==> src/rtl/blink_pkg.sv <==
// Purpose : shared types, tick constants and packed-parameter field extraction for the LED blink engine.
// Latency : n/a (types and constant functions only).
// Backpressure: n/a.
package blink_pkg;

    typedef enum logic [1:0] {
        IDLE = 2'd0,
        ON   = 2'd1,
        OFF  = 2'd2,
        FIN  = 2'd3
    } blink_state_t;

    // Phase lengths in cycles of the 12 MHz board clock.
    localparam logic [31:0] TICKS_0P5S = 32'd6000000;
    localparam logic [31:0] TICKS_1S   = 32'd12000000;
    localparam logic [31:0] TICKS_0P2S = 32'd2400000;

    // Packed pattern tables are zero-extended to PACK_MAX bits before field
    // extraction; a single field is at most FIELD_MAX bits wide.
    localparam int PACK_MAX  = 1024;
    localparam int FIELD_MAX = 32;

    // Returns entry idx (width w) of a packed table; entry 0 sits in the LSBs.
    function automatic logic [FIELD_MAX-1:0] pat_field(input logic [PACK_MAX-1:0] vec,
                                                       input int idx,
                                                       input int w);
        logic [PACK_MAX-1:0]  shifted;
        logic [FIELD_MAX-1:0] mask;
        shifted = vec >> (idx * w);
        // For w == FIELD_MAX the shift yields 0 and the subtraction wraps to all ones.
        mask    = (FIELD_MAX'(1) << w) - FIELD_MAX'(1);
        return FIELD_MAX'(shifted) & mask;
    endfunction

endpackage

==> src/rtl/blink_phase_timer.sv <==
// Purpose : loadable down-counter timing one ON or OFF phase of the blink sequence.
// Latency : expire is high while the count is 0; load takes effect on the next edge.
// Backpressure: none; en simply holds the count when low, and the count never wraps below 0.
//
// Ports: hwclk clock, reset sync active-high, load/load_val preset, en count enable,
//        expire high when the count has reached 0.
module blink_phase_timer #(
    parameter int TICK_W = 32
) (
    input  logic              hwclk,
    input  logic              reset,
    input  logic              load,
    input  logic [TICK_W-1:0] load_val,
    input  logic              en,
    output logic              expire
);

    logic [TICK_W-1:0] cnt;

    always_ff @(posedge hwclk) begin
        if (reset) begin
            cnt <= '0;
        end else if (load) begin
            cnt <= load_val;
        end else if (en && (cnt != '0)) begin
            cnt <= cnt - 1'b1;
        end
    end

    assign expire = (cnt == '0);

endmodule

==> src/rtl/blink_sequencer.sv <==
// Purpose : plays one of NUM_PATTERNS stored on/off blink patterns on a single LED per start request.
// Latency : start accepted in IDLE -> led high on the next cycle; busy = N*(on+off)+1 cycles.
// Backpressure: start is ignored while busy (no queueing); abort returns to IDLE on the next edge.
//
// Ports: hwclk clock, reset sync active-high, start request (IDLE only), pattern_sel index
//        (out-of-range selects pattern 0), abort, led (1 = lit), busy, done (1-cycle pulse).
// Optional: define BLINK_SEQ_LOOP_EN to add input 'loop'; loop=1 at FIN restarts the
//        pattern without a done pulse.
module blink_sequencer
    import blink_pkg::*;
#(
    parameter int                             NUM_PATTERNS = 4,
    parameter int                             TICK_W       = 32,
    parameter int                             CNT_W        = 4,
    parameter logic [NUM_PATTERNS*TICK_W-1:0] PAT_ON       = {4{TICKS_0P5S}},
    parameter logic [NUM_PATTERNS*TICK_W-1:0] PAT_OFF      = {4{TICKS_1S}},
    parameter logic [NUM_PATTERNS*CNT_W-1:0]  PAT_CNT      = {4{4'd3}},
    localparam int                            SEL_W        = (NUM_PATTERNS > 1) ? $clog2(NUM_PATTERNS) : 1
) (
    input  logic             hwclk,
    input  logic             reset,
    input  logic             start,
    input  logic [SEL_W-1:0] pattern_sel,
    input  logic             abort,
`ifdef BLINK_SEQ_LOOP_EN
    input  logic             loop,
`endif
    output logic             led,
    output logic             busy,
    output logic             done
);

    localparam logic [PACK_MAX-1:0] ON_X  = PACK_MAX'(PAT_ON);
    localparam logic [PACK_MAX-1:0] OFF_X = PACK_MAX'(PAT_OFF);
    localparam logic [PACK_MAX-1:0] CNT_X = PACK_MAX'(PAT_CNT);

    // A phase of length 0 is stretched to 1 cycle; the timer runs from len-1 down to 0.
    function automatic logic [TICK_W-1:0] phase_load(input logic [TICK_W-1:0] len);
        return (len == '0) ? '0 : (len - 1'b1);
    endfunction

    // Per-pattern timer preload values and blink counts.
    logic [TICK_W-1:0] on_ld_tab  [NUM_PATTERNS];
    logic [TICK_W-1:0] off_ld_tab [NUM_PATTERNS];
    logic [CNT_W-1:0]  cnt_tab    [NUM_PATTERNS];

    for (genvar i = 0; i < NUM_PATTERNS; i++) begin : g_tab
        localparam logic [TICK_W-1:0] ON_LEN  = TICK_W'(pat_field(ON_X,  i, TICK_W));
        localparam logic [TICK_W-1:0] OFF_LEN = TICK_W'(pat_field(OFF_X, i, TICK_W));
        assign on_ld_tab[i]  = phase_load(ON_LEN);
        assign off_ld_tab[i] = phase_load(OFF_LEN);
        assign cnt_tab[i]    = CNT_W'(pat_field(CNT_X, i, CNT_W));
    end

    logic [SEL_W-1:0] sel_idx;
    assign sel_idx = (32'(pattern_sel) < NUM_PATTERNS) ? pattern_sel : '0;

    blink_state_t      state, state_nxt;
    logic [TICK_W-1:0] on_ld, off_ld;
    logic [CNT_W-1:0]  cnt_lat, blink_cnt, blink_nxt;
    logic              accept, blink_clr, blink_inc;
    logic              tmr_load, tmr_en, tmr_expire;
    logic [TICK_W-1:0] tmr_load_val;

    assign blink_nxt = blink_cnt + 1'b1;

    always_ff @(posedge hwclk) begin
        if (reset) begin
            state     <= IDLE;
            on_ld     <= '0;
            off_ld    <= '0;
            cnt_lat   <= '0;
            blink_cnt <= '0;
        end else begin
            state <= state_nxt;
            if (accept) begin
                on_ld   <= on_ld_tab[sel_idx];
                off_ld  <= off_ld_tab[sel_idx];
                cnt_lat <= cnt_tab[sel_idx];
            end
            if (blink_clr) begin
                blink_cnt <= '0;
            end else if (blink_inc) begin
                blink_cnt <= blink_nxt;
            end
        end
    end

    always_comb begin
        state_nxt    = state;
        accept       = 1'b0;
        blink_clr    = 1'b0;
        blink_inc    = 1'b0;
        tmr_load     = 1'b0;
        tmr_load_val = on_ld;
        tmr_en       = 1'b0;
        case (state)
            IDLE: begin
                // start beats a simultaneous abort here; abort alone has no effect.
                if (start) begin
                    accept    = 1'b1;
                    blink_clr = 1'b1;
                    if (cnt_tab[sel_idx] == '0) begin
                        state_nxt = FIN;
                    end else begin
                        state_nxt    = ON;
                        tmr_load     = 1'b1;
                        // Latches are not yet valid this cycle, so preload from the table.
                        tmr_load_val = on_ld_tab[sel_idx];
                    end
                end
            end
            ON: begin
                if (abort) begin
                    state_nxt = IDLE;
                end else if (tmr_expire) begin
                    state_nxt    = OFF;
                    tmr_load     = 1'b1;
                    tmr_load_val = off_ld;
                end else begin
                    tmr_en = 1'b1;
                end
            end
            OFF: begin
                if (abort) begin
                    state_nxt = IDLE;
                end else if (tmr_expire) begin
                    blink_inc = 1'b1;
                    if (blink_nxt == cnt_lat) begin
                        state_nxt = FIN;
                    end else begin
                        state_nxt    = ON;
                        tmr_load     = 1'b1;
                        tmr_load_val = on_ld;
                    end
                end else begin
                    tmr_en = 1'b1;
                end
            end
            FIN: begin
                if (abort) begin
                    state_nxt = IDLE;
`ifdef BLINK_SEQ_LOOP_EN
                end else if (loop) begin
                    state_nxt    = ON;
                    blink_clr    = 1'b1;
                    tmr_load     = 1'b1;
                    tmr_load_val = on_ld;
`endif
                end else begin
                    state_nxt = IDLE;
                end
            end
            default: state_nxt = IDLE;
        endcase
    end

    blink_phase_timer #(
        .TICK_W (TICK_W)
    ) u_timer (
        .hwclk    (hwclk),
        .reset    (reset),
        .load     (tmr_load),
        .load_val (tmr_load_val),
        .en       (tmr_en),
        .expire   (tmr_expire)
    );

    assign led  = (state == ON);
    assign busy = (state != IDLE);
    // An abort (or a loop restart) in FIN suppresses the completion pulse.
`ifdef BLINK_SEQ_LOOP_EN
    assign done = (state == FIN) && !abort && !loop;
`else
    assign done = (state == FIN) && !abort;
`endif

endmodule
==> config.mk <==
export PLATFORM = ihp-sg13g2
export DESIGN_NAME = blink_sequencer
export DESIGN_NICKNAME = d
export VERILOG_FILES = /design/src/rtl/blink_pkg.sv /design/src/rtl/blink_phase_timer.sv /design/src/rtl/blink_sequencer.sv
export SDC_FILE = /design/constraint.sdc
export NUM_CORES = 1
export LEC_CHECK = 0
export ABC_AREA = 1
export BUFFER_PORTS_ARGS = -buffer_cell sg13g2_buf_2
export CAP_MARGIN = 10
export CORE_MARGIN = 20
export CORE_UTILIZATION = 46
export CTS_CLUSTER_DIAMETER = 200
export DETAILED_ROUTE_END_ITERATION = 16
export HOLD_SLACK_MARGIN = 0.1
export PLACE_DENSITY = 0.71
export SKIP_CTS_REPAIR_TIMING = 1
export SLEW_MARGIN = 20
export SYNTH_ARGS = -nofsm -noshare
export SYNTH_HDL_FRONTEND = slang
export SYNTH_SLANG_ARGS = --single-unit
==> constraint.sdc <==
create_clock -name hwclk -period 2.3 [get_ports hwclk]
set_clock_uncertainty 0.2 [all_clocks]
set_input_delay 0.345 -clock hwclk [delete_from_list [all_inputs] [get_ports hwclk]]
set_output_delay 0.345 -clock hwclk [all_outputs]
set_load 0.05 [all_outputs]
# Yosys cells after proc, flatten, opt, wreduce, memory -nomap -nowiden
# Cells that the tools add are included.
# word_totals
reg_bits,106
in_bits,6
# classes
magnitude_cmp,1
n_addsub,2
n_eq_ne,7
bitwise_logic,1
muxes,38
n_reduce_logical,12
# op_table
cell,n
$mux W32,10
$bmux W32 S2,2
$pmux W32 S2,1
$logic_not A32 Y1,1
$reduce_bool A32 Y1,1
$sub A32 B1 Y32 const B,1
$mux W2,7
$mux W1,13
$bmux W4 S2,1
$mux W4,2
$pmux W2 S4,1
$add A4 B1 Y4 const B,1
$eq A2 B2 Y1 const B,2
$eq A4 B4 Y1,1
$logic_not A4 Y1,1
$reduce_bool A2 Y1,2
$reduce_or A2 Y1,2
$ge A3 B3 Y1 const B,1
$ne A3 B2 Y1 const B,1
$ne A3 B3 Y1 const B,1
$not A2 Y3,1
$pmux W1 S3,1
$reduce_and A3 Y1,1
$eq A2 B1 Y1 const B,1
4 further kinds,5

# Logic depth before layout (Yosys ltp)
# Gate-level depths: netlist (run 1).
# logic_depth
ltp_word,9
ltp_mapped,17
depth_no_buf,15

# Cells and area by module
# A second synthesis (run 1) with hierarchy kept.
# unflattened
hier_cells,360
area_unflattened_um2,4710.2
# by_module_without_submodules
mod,seq_area_each_um2,cells_per_inst,area_each_um2,n_inst
blink_phase_timer,1567.6,289,3841.1,1
blink_sequencer,342.9,71,869.1,1

# Least setup slack after synthesis (run 1)
# No wires, ideal clock.
# synth_timing
path_type,reg2reg
startpoint,register u_timer.cnt[0]
endpoint,register u_timer.cnt[4]
n_path_buf,2
period_less_slack_ps,2500
path_stages_with_launch,16
arrival_ps,2182
slack_ps,-200
path_cell_list,dfrbpq_1 > nor2_2 > nand4_1 > nor3_2 > nand4_1 > nor3_2 > nand4_1 > nor3_2 > nand4_1 > nand2_1 > buf_4 > nand4_1 > nand2_2 > buf_8 > nor2_2 > nor2_2
# synth_between
elab_chain_cells,6
word_cells_on_any_way,18
classes_between,1 x add/sub; 13 x mux; 4 x reduce/logical
# synth_rtl
element,line_no,text
from (decl),blink_phase_timer.sv:18,logic [TICK_W-1:0] cnt;
from (signal assigned),blink_phase_timer.sv:24,cnt <= load_val;
from (signal assigned),blink_phase_timer.sv:26,cnt <= cnt - 1'b1;
branches (longest 6 deep; another with $sub A32 B1 Y32),--,
# Several ways; the timed one is not identified. The select of a mux whose other input is x is not followed.
# A chain may end at the register's enable or synchronous reset.

# Worst setup path after layout (run 1)
# layout_timing
startpoint,register u_timer.cnt[0]
endpoint,register u_timer.cnt[15]
# Same word-level chain as after synthesis.

==> results of run 1 <==
## worst register-to-register path, stage by stage (launching register included)
cell	delay [ns]
dfrbpq_2	0.19
nor2_2	0.07
nand4_1	0.17
nor3_2	0.14
nand4_1	0.19
nor3_2	0.19
buf_1	0.11
nand3_1	0.12
nor3_2	0.14
nand3_1	0.12
nor3_1	0.14
nand3_1	0.12
nand3_1	0.13
nand2_2	0.09
nor2b_2	0.07
buf_8	0.09
nor2_1	0.04
nor2_1	0.07
## cell usage after synthesis
cell       n  area [um^2]
buf_2      5         45.4
buf_8      1         23.6
inv_1     55          299
nand2_1   36          261
nor2_1    58          421
xnor2_1   13          189
nand4_1    6         65.3
buf_1      4         29.0
nor2b_2    1         12.7
nor3_2     3         49.0
nor2b_1    2         18.1
a21o_1     2         25.4
tiehi      1         7.26
xor2_1     2         29.0
dfrbpq_1  39         1910
inv_2      1         7.26
or2_1      2         18.1
nand3b_1   1         12.7
and2_1     1         9.07
nor3_1     9         81.6
nor2_2    22          240
a21oi_1   28          254
nand2_2    4         43.5
buf_4      1         14.5
nand3_1   31          281
o21ai_1   16          145
## area by class of cell
type	count	share of cell area, %
Inverter	56	5.55
Timing Repair Buffer	66	12.7
Multi-Input combinational cell	237	40.2
Sequential cell	39	33.4
Tie cell	39	4.95
Clock buffer	15	3.04
Clock inverter	1	0.0951
## final timing paths
check | from | to | slack, ns | depth (start not counted)
setup / recovery | u_timer.cnt[0] | u_timer.cnt[15] | -0.23 | 17
hold / removal | u_timer.cnt[31] | u_timer.cnt[31] | 0.09 | 2
setup reg to reg | u_timer.cnt[0] | u_timer.cnt[15] | -0.23 | 17
hold reg to reg | u_timer.cnt[31] | u_timer.cnt[31] | 0.09 | 2
## metrics by stage
step	setup slack (ns)	instances	utilization, %	total power (W)
after floorplan	-0.184	382	-	0.00210
after global placement	-0.0191	419	55.2	0.00237
after detailed placement	-0.0752	419	55.2	0.00240
after CTS	-0.0994	435	57.2	0.00275
after global routing	-0.403	453	61.5	0.00312
final	-0.226	453	61.5	0.00294
## state kept, by name, indices dropped and copies added (netlist names)
name         count
state            2
blink_cnt        4
u_timer.cnt     32
on_ld            1
## per-layer routing
metal | wire length (um) | up-vias | share of wire [%] | track usage (%)
Metal5 | 0 | - | 0 | 0
Metal2 | 4150 | 955 | 55 | 12.7
Metal1 | - | 1291 | - | -
Metal4 | 242 | 0 | 3.2 | 0
Metal3 | 3110 | 42 | 41 | 8.60
## power by group through the flow
stage	combinational, W	clock [W]	sequential [W]
2_1_floorplan	0.000857	0	0.00125
3_5_place_dp	0.00114	0	0.00127
6_report	0.00135	0.000339	0.00125
3_3_place_gp	0.00111	0	0.00126
5_1_grt	0.00147	0.000379	0.00127
4_1_cts	0.00114	0.000352	0.00125
## cell families (layout without fill, tap and decap cells)
logic type	after synthesis	in the layout	share of synthesized area [%]
DFF	39	39	42.5
xor gates and xnor gates	15	15	4.85
and+or+nand+nor	176	176	33.7
AOI/OAI and AO/OA	46	46	9.45
buffers and inverters	67	138	9.33
other	1	39	0.162
==> impl_metrics.json, run 1 <==
{
  "status": "finished with violations",
  "failed_checks": "setup timing",
  "synth-seq-cells": 39,
  "multi_input_area_mm2": 0.00230,
  "rsz0062_at_grt": "true",
  "slowest_stage": "dfrbpq_2",
  "place_area_mm2": 0.00513,
  "path_class": "reg -> reg",
  "fp.dieArea_mm2": 0.0193,
  "cts.sinks": 39,
  "setup_viol": 32,
  "hold_viol": 0,
  "layout_common_cells": "inv_1, nor2_2, buf_1",
  "grt_pass1_wl_um": 11900,
  "synthToLayoutAreaGrowth_pct": 27.4,
  "routed_wl_um": 7500,
  "design_area_mm2": 0.00572,
  "worst_pin_slew_ns": 0.195,
  "worstPathArrival_ns": 2.43,
  "ys_types": 26,
  "p_leak_nw": 249,
  "synth_area_mm2": 0.00449,
  "syn_inst": 344,
  "taps": 0,
  "fin_setup_tns_ns": -4.21,
  "hold_path.class": "reg -> reg",
  "grtUsageTotal_pct": 5.20,
  "hold-worst-slack_ns": 0.0914,
  "yosysSeqAreaShare_pct": 42.5,
  "grt-ovfl-total": 0,
  "cp.required_ns": 2.20,
  "internal_power_w": 0.00195,
  "fillCellCount": 532,
  "fanout_violations": 0,
  "register_area_mm2": 0.00191,
  "crit_fanout": 5,
  "comb_power_share_pct": 45.8,
  "place.gp.congestion": 0.499,
  "cp_cell_sequence": "nor2_2 -> nand4_1 -> nor3_2 -> nand4_1 -> nor3_2 -> buf_1 -> nand3_1 -> nor3_2 -> nand3_1 -> nor3_1 -> nand3_1 -> nand3_1 -> nand2_2 -> nor2b_2 -> buf_8 -> nor2_1 -> nor2_1",
  "final_common_cell": "inv_1",
  "die_w_um": 139,
  "drtAntennaViolNets": 0,
  "clockBufferDepth": 2,
  "grt_start_max_net_pins": 9,
  "irDropWorstVdd_mv": 8.16,
  "drc_errors": 0,
  "routed_via_density": 5.05,
  "power.density_mw_per_mm2": 514,
  "max_freq_mhz": 396,
  "wl_per_cell_um": 16.6,
  "num_vias": 2288,
  "port_buffers": 6,
  "cpLargestDelayFamily": "simple AND/OR/NAND/NOR gates",
  "dp_hpwl_um": 5430,
  "critPathBufInv": 2,
  "syn_avg_cell_area_um2": 13.1,
  "p_sw_w": 0.000991,
  "cts_root_buf": "buf_4",
  "antenna_found_initial": 0,
  "yosysWarnings": 1,
  "max_cap_violations": 0,
  "insertion_delay_ns": 0.23,
  "drtIter0Drc": 111,
  "timing.critical_path.mode_cell": "nand3_1",
  "htree_levels": 3,
  "drtPass1Iterations": 4,
  "fp-row-count": 25,
  "die_y_um": 139,
  "layout_setup_ws_ns": -0.226,
  "cts_tree": "done",
  "slew_viol_final": 0,
  "relSlewSlack_pct": 92.2,
  "start_util_pct": 48.3,
  "swShare_pct": 33.7,
  "crit_path_end_kind": "register",
  "worstSetupStartpointType": "register",
  "pwr-share-clk_pct": 11.5,
  "post-route-min-period_ns": 2.53,
  "io_pins": 9,
  "cpPeakStageDelay_ns": 0.19,
  "cts_inserted_buffers": 9,
  "nNetsFinal": 454,
  "pwr-share-seq_pct": 42.7,
  "grt_pass1_vias": 2258,
  "clk_pin_slew_ns": 0.04,
  "core_region_area_mm2": 0.00930,
  "antennaDiodeCount": 0,
  "drive_gt1_share_pct": 24.1,
  "finalCritPeriodShare_pct": 110
}
Note: power is estimated with default switching activity, not from simulation.
==> run 2, diff against run 1 <==
--- a/config.mk
+++ b/config.mk
@@ -8,9 +8,9 @@
 export ABC_AREA = 1
 export BUFFER_PORTS_ARGS = -buffer_cell sg13g2_buf_2
 export CAP_MARGIN = 10
+export CORE_ASPECT_RATIO = 0.9
 export CORE_MARGIN = 20
 export CORE_UTILIZATION = 46
-export CTS_CLUSTER_DIAMETER = 200
 export DETAILED_ROUTE_END_ITERATION = 16
 export HOLD_SLACK_MARGIN = 0.1
 export PLACE_DENSITY = 0.71
==> run 2 against run 1 <==
The run still ends with setup timing unresolved. Utilization decreased by 2.7 points. Critical path type unchanged. Clock power down 3%. Register-to-register slack improved by 0.16 ns. Sequential power about the same. Highest routed layer unchanged. Largest power group is now sequential cells.
==> impl_metrics.json, run 2 (synthesized netlist as in run 1, its figures left out) <==
{
  "post-route-min-period_ns": 2.37,
  "core_region_area_mm2": 0.00941,
  "grt_pass1_vias": 2194,
  "layout_setup_ws_ns": -0.0686,
  "relSlewSlack_pct": 91.3,
  "fin_util_pct": 58.9,
  "die_w_um": 144,
  "synthToLayoutAreaGrowth_pct": 23.3,
  "finalCritPeriodShare_pct": 103,
  "hp-start": "u_timer.cnt[31]",
  "start_util_pct": 47.8,
  "irDropWorstVdd_mv": 7.10,
  "reg2reg_from": "u_timer.cnt[0]",
  "clockBufferDepth": 2,
  "max_cap_violations": 0,
  "fin_setup_tns_ns": -1.49,
  "num_vias": 2250,
  "cts_inserted_buffers": 9,
  "taps": 0,
  "place_inst": 418,
  "htree_levels": 3,
  "crit_path_end_kind": "register",
  "grtUsageTotal_pct": 5.13,
  "reg.largest.list": "u_timer.cnt (32), blink_cnt (4), state (2)",
  "metal2Wirelength_um": 3930,
  "rrSetupSlack_ns": -0.07,
  "hold_path.class": "reg -> reg",
  "max_freq_mhz": 422,
  "wl_per_cell_um": 16.0,
  "layout_common_cells": "nor2_1, inv_1, tiehi, buf_1, dfrbpq_1",
  "place.gp.congestion": 0.492,
  "grt_pass1_wl_um": 11400,
  "dp_hpwl_um": 5460,
  "wl_metal3_um": 3010,
  "p_leak_nw": 265,
  "drtAntennaViolNets": 0,
  "drtPass1Iterations": 4,
  "io_pins": 9,
  "slew_viol_final": 0,
  "nNetsFinal": 446,
  "grt-ovfl-total": 0,
  "layoutNonFillerInstCount": 445,
  "r2r-end": "u_timer.cnt[25]",
  "cts_tree": "done",
  "top_register": "u_timer.cnt",
  "worstSetupStartpointType": "register",
  "setup_viol": 30,
  "power.density_mw_per_mm2": 509,
  "cp.required_ns": 2.21,
  "drive_gt1_share_pct": 18.0,
  "status": "finished with violations",
  "worst_pin_slew_ns": 0.219,
  "routed_wl_um": 7110,
  "hold_path_depth": 2,
  "largest_reg_flops": 32,
  "crit_fanout": 8,
  "antennaDiodeCount": 0,
  "failed_checks": "setup timing",
  "insertion_delay_ns": 0.23,
  "rr_worst_depth": 16,
  "holdPathEnd": "u_timer.cnt[31]",
  "fanout_violations": 0,
  "fillCellCount": 539,
  "metal4_length_um": 171,
  "drtIter0Drc": 96,
  "cts_root_buf": "buf_4",
  "routed_via_density": 5.06,
  "rsz0062_at_grt": "true",
  "die_y_um": 134,
  "path_class": "reg -> reg",
  "grt_start_max_net_pins": 9,
  "cts.sinks": 39,
  "drc_errors": 0,
  "clk_pin_slew_ns": 0.04,
  "port_buffers": 6,
  "hold_viol": 0,
  "hold-worst-slack_ns": 0.106,
  "fp-row-count": 24,
  "antenna_found_initial": 0,
  "worstPathArrival_ns": 2.27,
  "fp.dieArea_mm2": 0.0193
}
run 2: final cells by class:
type,instances,area [um^2],area share (%)
Tie cell,39,283,5.11
Clock buffer,15,174,3.15
Clock inverter,1,5.44,0.0983
Multi-Input combinational cell,237,2220,40.0
Timing Repair Buffer,58,635,11.5
Inverter,56,312,5.64
Sequential cell,39,1910,34.5
run 2: how the worst max path moves through the flow:
| stage | endpoint | startpoint | slack [ns] | cells after the start |
|---|---|---|---|---|
| finish | u_timer.cnt[25] | u_timer.cnt[0] | -0.07 | 16 |
| detailed placement | u_timer.cnt[6] | u_timer.cnt[4] | -0.02 | 15 |
| CTS | u_timer.cnt[6] | u_timer.cnt[4] | -0.04 | 15 |
| global placement | u_timer.cnt[4] | u_timer.cnt[4] | 0.02 | 15 |
| floorplan | u_timer.cnt[4] | u_timer.cnt[0] | -0.18 | 15 |
| global route | u_timer.cnt[15] | u_timer.cnt[0] | -0.27 | 16 |
run 2: worst max-delay path, cell delays in order, from the launching register on:
cell and delay (ns):
dfrbpq_2 0.19, nor2_2 0.06, nand4_1 0.17, nor3_2 0.12, nand4_1 0.18, nor3_2 0.17
nand4_1 0.20, nor3_2 0.13, nand4_1 0.14, buf_4 0.12, buf_2 0.07, nor3_2 0.09
nor3_2 0.09, buf_4 0.12, nand2_2 0.05, buf_8 0.09, a21oi_1 0.04
run 2: routing by layer:
metal	track usage [%]	part of all wire, %	vias up
Metal5	0	0	-
Metal4	0	2.4	0
Metal3	8.46	42	37
Metal2	12.6	55	937
Metal1	-	-	1276
run 2: per-stage QoR:
step	cell area (um^2)	power [W]	setup WS, ns
global route	5540	0.00302	-0.274
detailed placement	5130	0.00238	-0.0212
floorplan	4810	0.00210	-0.184
CTS	5310	0.00272	-0.0364
finish	5540	0.00282	-0.0686
global placement	5130	0.00236	0.0177
run 2: report_power, final:
group | switching, W | internal [W]
registers | 0.0000862 | 0.00117
clock network | 0.000154 | 0.000174
logic | 0.000686 | 0.000549
total | 0.000926 | 0.00189
==> run 3, diff against run 2 <==
--- a/config.mk
+++ b/config.mk
@@ -5,7 +5,6 @@
 export SDC_FILE = /design/constraint.sdc
 export NUM_CORES = 1
 export LEC_CHECK = 0
-export ABC_AREA = 1
 export BUFFER_PORTS_ARGS = -buffer_cell sg13g2_buf_2
 export CAP_MARGIN = 10
 export CORE_ASPECT_RATIO = 0.9
@@ -14,6 +13,7 @@
 export DETAILED_ROUTE_END_ITERATION = 16
 export HOLD_SLACK_MARGIN = 0.1
 export PLACE_DENSITY = 0.71
+export REMOVE_ABC_BUFFERS = 1
 export SKIP_CTS_REPAIR_TIMING = 1
 export SLEW_MARGIN = 20
 export SYNTH_ARGS = -nofsm -noshare
==> run 3 against run 2 <==
Largest power group unchanged. Clock power shrank 10%. Total power shrank 49%. Sequential power shrank 23%. Critical endpoint is now u_timer.cnt[30]. The run now ends clean. Sequential cell count is the same. Sequential share of layout area grew 5.4 points. Combinational power shrank 87%. Hold slack lost 0.027 ns. Non-clock buffer count shrank 30. First-iteration DRC count grew 50%. Synthesized cell count shrank 17%. Die area shrank 3.8%.
==> impl_metrics.json, run 3 <==
{
  "synth_xor_xnor_area_share_pct": 5.12,
  "fp-row-count": 23,
  "hold_path.class": "reg -> reg",
  "synth-main-ff-cell": "dfrbpq_1",
  "setup_viol": 0,
  "drive_gt1_share_pct": 5.46,
  "synth_comb_area_leader": "simple AND/OR/NAND/NOR gates",
  "drtAntennaViolNets": 0,
  "crit_fanout": 8,
  "cts.sinks": 39,
  "relSlewSlack_pct": 83.0,
  "path_class": "reg -> reg",
  "yosysSeqAreaShare_pct": 44.9,
  "reg.largest.list": "u_timer.cnt (32), blink_cnt (4), state (2)",
  "hold_viol": 0,
  "synth_area_mm2": 0.00425,
  "htree_levels": 3,
  "cts_tree": "done",
  "syn_avg_cell_area_um2": 14.9,
  "antennaDiodeCount": 0,
  "dp_hpwl_um": 5530,
  "fp.dieArea_mm2": 0.0186,
  "layout_common_cells": "dfrbpq_1, tiehi, nor2_1",
  "yosysWarnings": 1,
  "synthSimpleGateAreaFrac_pct": 31.1,
  "syn_inst": 286,
  "grt_pass1_vias": 2085,
  "cts_inserted_buffers": 9,
  "status": "finished, final reports clean",
  "cp_cell_sequence": "nor4_1 -> and4_1 -> nand3_1 -> o21ai_1 -> buf_1 -> nor2_1",
  "critPathBufInv": 1,
  "place_inst": 336,
  "worstPathArrival_ns": 1.99,
  "io_pins": 9,
  "power.density_mw_per_mm2": 299,
  "synth_area_leaders": "dfrbpq_1, a21oi_1, nor3_1",
  "register_area_mm2": 0.00191,
  "routed_via_density": 6.09,
  "top_register": "u_timer.cnt",
  "drtPass1Iterations": 4,
  "fillCellCount": 475,
  "wl_per_cell_um": 21.1,
  "insertion_delay_ns": 0.23,
  "ys_types": 29,
  "multi_input_area_mm2": 0.00215,
  "p_leak_nw": 270,
  "yosysTopAreaCell": "dfrbpq_1",
  "core_region_area_mm2": 0.00876,
  "fanout_violations": 0,
  "synthTopCellsByCount": "dfrbpq_1, nor2_1, a21oi_1",
  "rsz0062_at_grt": "false",
  "drtIter0Drc": 144,
  "grt-ovfl-total": 0,
  "synth.most_common_cell": "dfrbpq_1",
  "nNetsFinal": 355,
  "max_cap_violations": 0,
  "max_freq_mhz": 482,
  "start_util_pct": 48.6,
  "hold-worst-slack_ns": 0.0788,
  "grtUsageTotal_pct": 5.79,
  "crit_path_end_kind": "register",
  "worstSetupStartpointType": "register",
  "irDropWorstVdd_mv": 2.74,
  "synth_top_cell_area_share_pct": 44.9,
  "synth_compound_area_share_pct": 13.0,
  "finalCritPeriodShare_pct": 90.2,
  "cpPeakStageDelay_ns": 0.38,
  "port_buffers": 6,
  "routed_wl_um": 7330,
  "slowest_stage": "o21ai_1",
  "num_vias": 2119,
  "cts_root_buf": "buf_4",
  "grt_pass1_wl_um": 12200,
  "largest_reg_flops": 32,
  "synth-seq-cells": 39,
  "place.gp.congestion": 0.461,
  "clockBufferDepth": 2,
  "grt_start_max_net_pins": 9,
  "drc_errors": 0,
  "cpLargestDelayFamily": "simple AND/OR/NAND/NOR gates",
  "taps": 0,
  "clk_pin_slew_ns": 0.04,
  "fin_setup_tns_ns": 0,
  "yosys-mux-area-fraction_pct": 1.28,
  "die_y_um": 131,
  "cp.required_ns": 2.22,
  "worst_pin_slew_ns": 0.426,
  "die_w_um": 141,
  "slew_viol_final": 0,
  "antenna_found_initial": 0,
  "layoutNonFillerInstCount": 348,
  "synthToLayoutAreaGrowth_pct": 12.6,
  "post-route-min-period_ns": 2.07
}
-- run 3: cell types whose count changed in the layout (fill, tap and decap cells not counted), sizes merged, moves of 14 or more --
cell / delta
buf: -37
inv: -42
nand2: -22
nand3: -22
nor2: -52
nor3: +14
-- run 3: area by class of cell --
class,count,area share (%)
tie cells,39,5.91
clock inverters,1,0.114
flip-flops and latches,39,39.9
multi-input cells,218,44.9
repair buffers,28,4.89
clock buffers,9,2.73
inverters,14,1.59
-- run 3: cell families (layout without fill, tap and decap cells) --
kind of cell	count (synthesis)	after routing
muxes	3	3
xor gates and xnor gates	15	15
other	1	39
AOI/OAI and AO/OA	57	57
DFF	39	39
and+or+nand+nor	143	143
buffers and inverters	28	52
-- run 3: final timing paths --
kind	from	endpoint	slack, ns	cells past startpoint
hold / removal	u_timer.cnt[31]	u_timer.cnt[31]	0.08	2
setup / recovery	u_timer.cnt[7]	u_timer.cnt[30]	0.23	6
setup reg to reg	u_timer.cnt[7]	u_timer.cnt[30]	0.23	6
hold reg to reg	u_timer.cnt[31]	u_timer.cnt[31]	0.08	2
-- run 3: tightest hold or removal path, stage by stage, from the launching register on --
cell	delay (ns)
dfrbpq_1	0.18
inv_1	0.03
nor3_1	0.03
-- run 3: where the power goes --
part | internal, W | switching (W)
registers | 0.000954 | 0.0000193
clock network | 0.000144 | 0.000149
logic | 0.0000563 | 0.000107
total | 0.00115 | 0.000276
-- run 3: stage by stage --
stage | worst slack, ns | utilization (%) | power (W) | instance area [um^2]
detailed placement | 0.236 | 52.7 | 0.00114 | 4620
CTS | 0.211 | 54.3 | 0.00143 | 4760
finish | 0.226 | 54.7 | 0.00143 | 4790
floorplan | 0.269 | - | 0.00109 | 4420
global route | 0.0537 | 54.7 | 0.00148 | 4790
global placement | 0.257 | 52.7 | 0.00114 | 4620
-- run 3: layer usage --
layer | wire [um] | vias to the layer above | global-route usage, %
Metal5 | 0 | - | 0
Metal2 | 3800 | 935 | 14.1
Metal4 | 273 | 0 | 0
Metal1 | - | 1124 | -
Metal3 | 3260 | 60 | 9.53
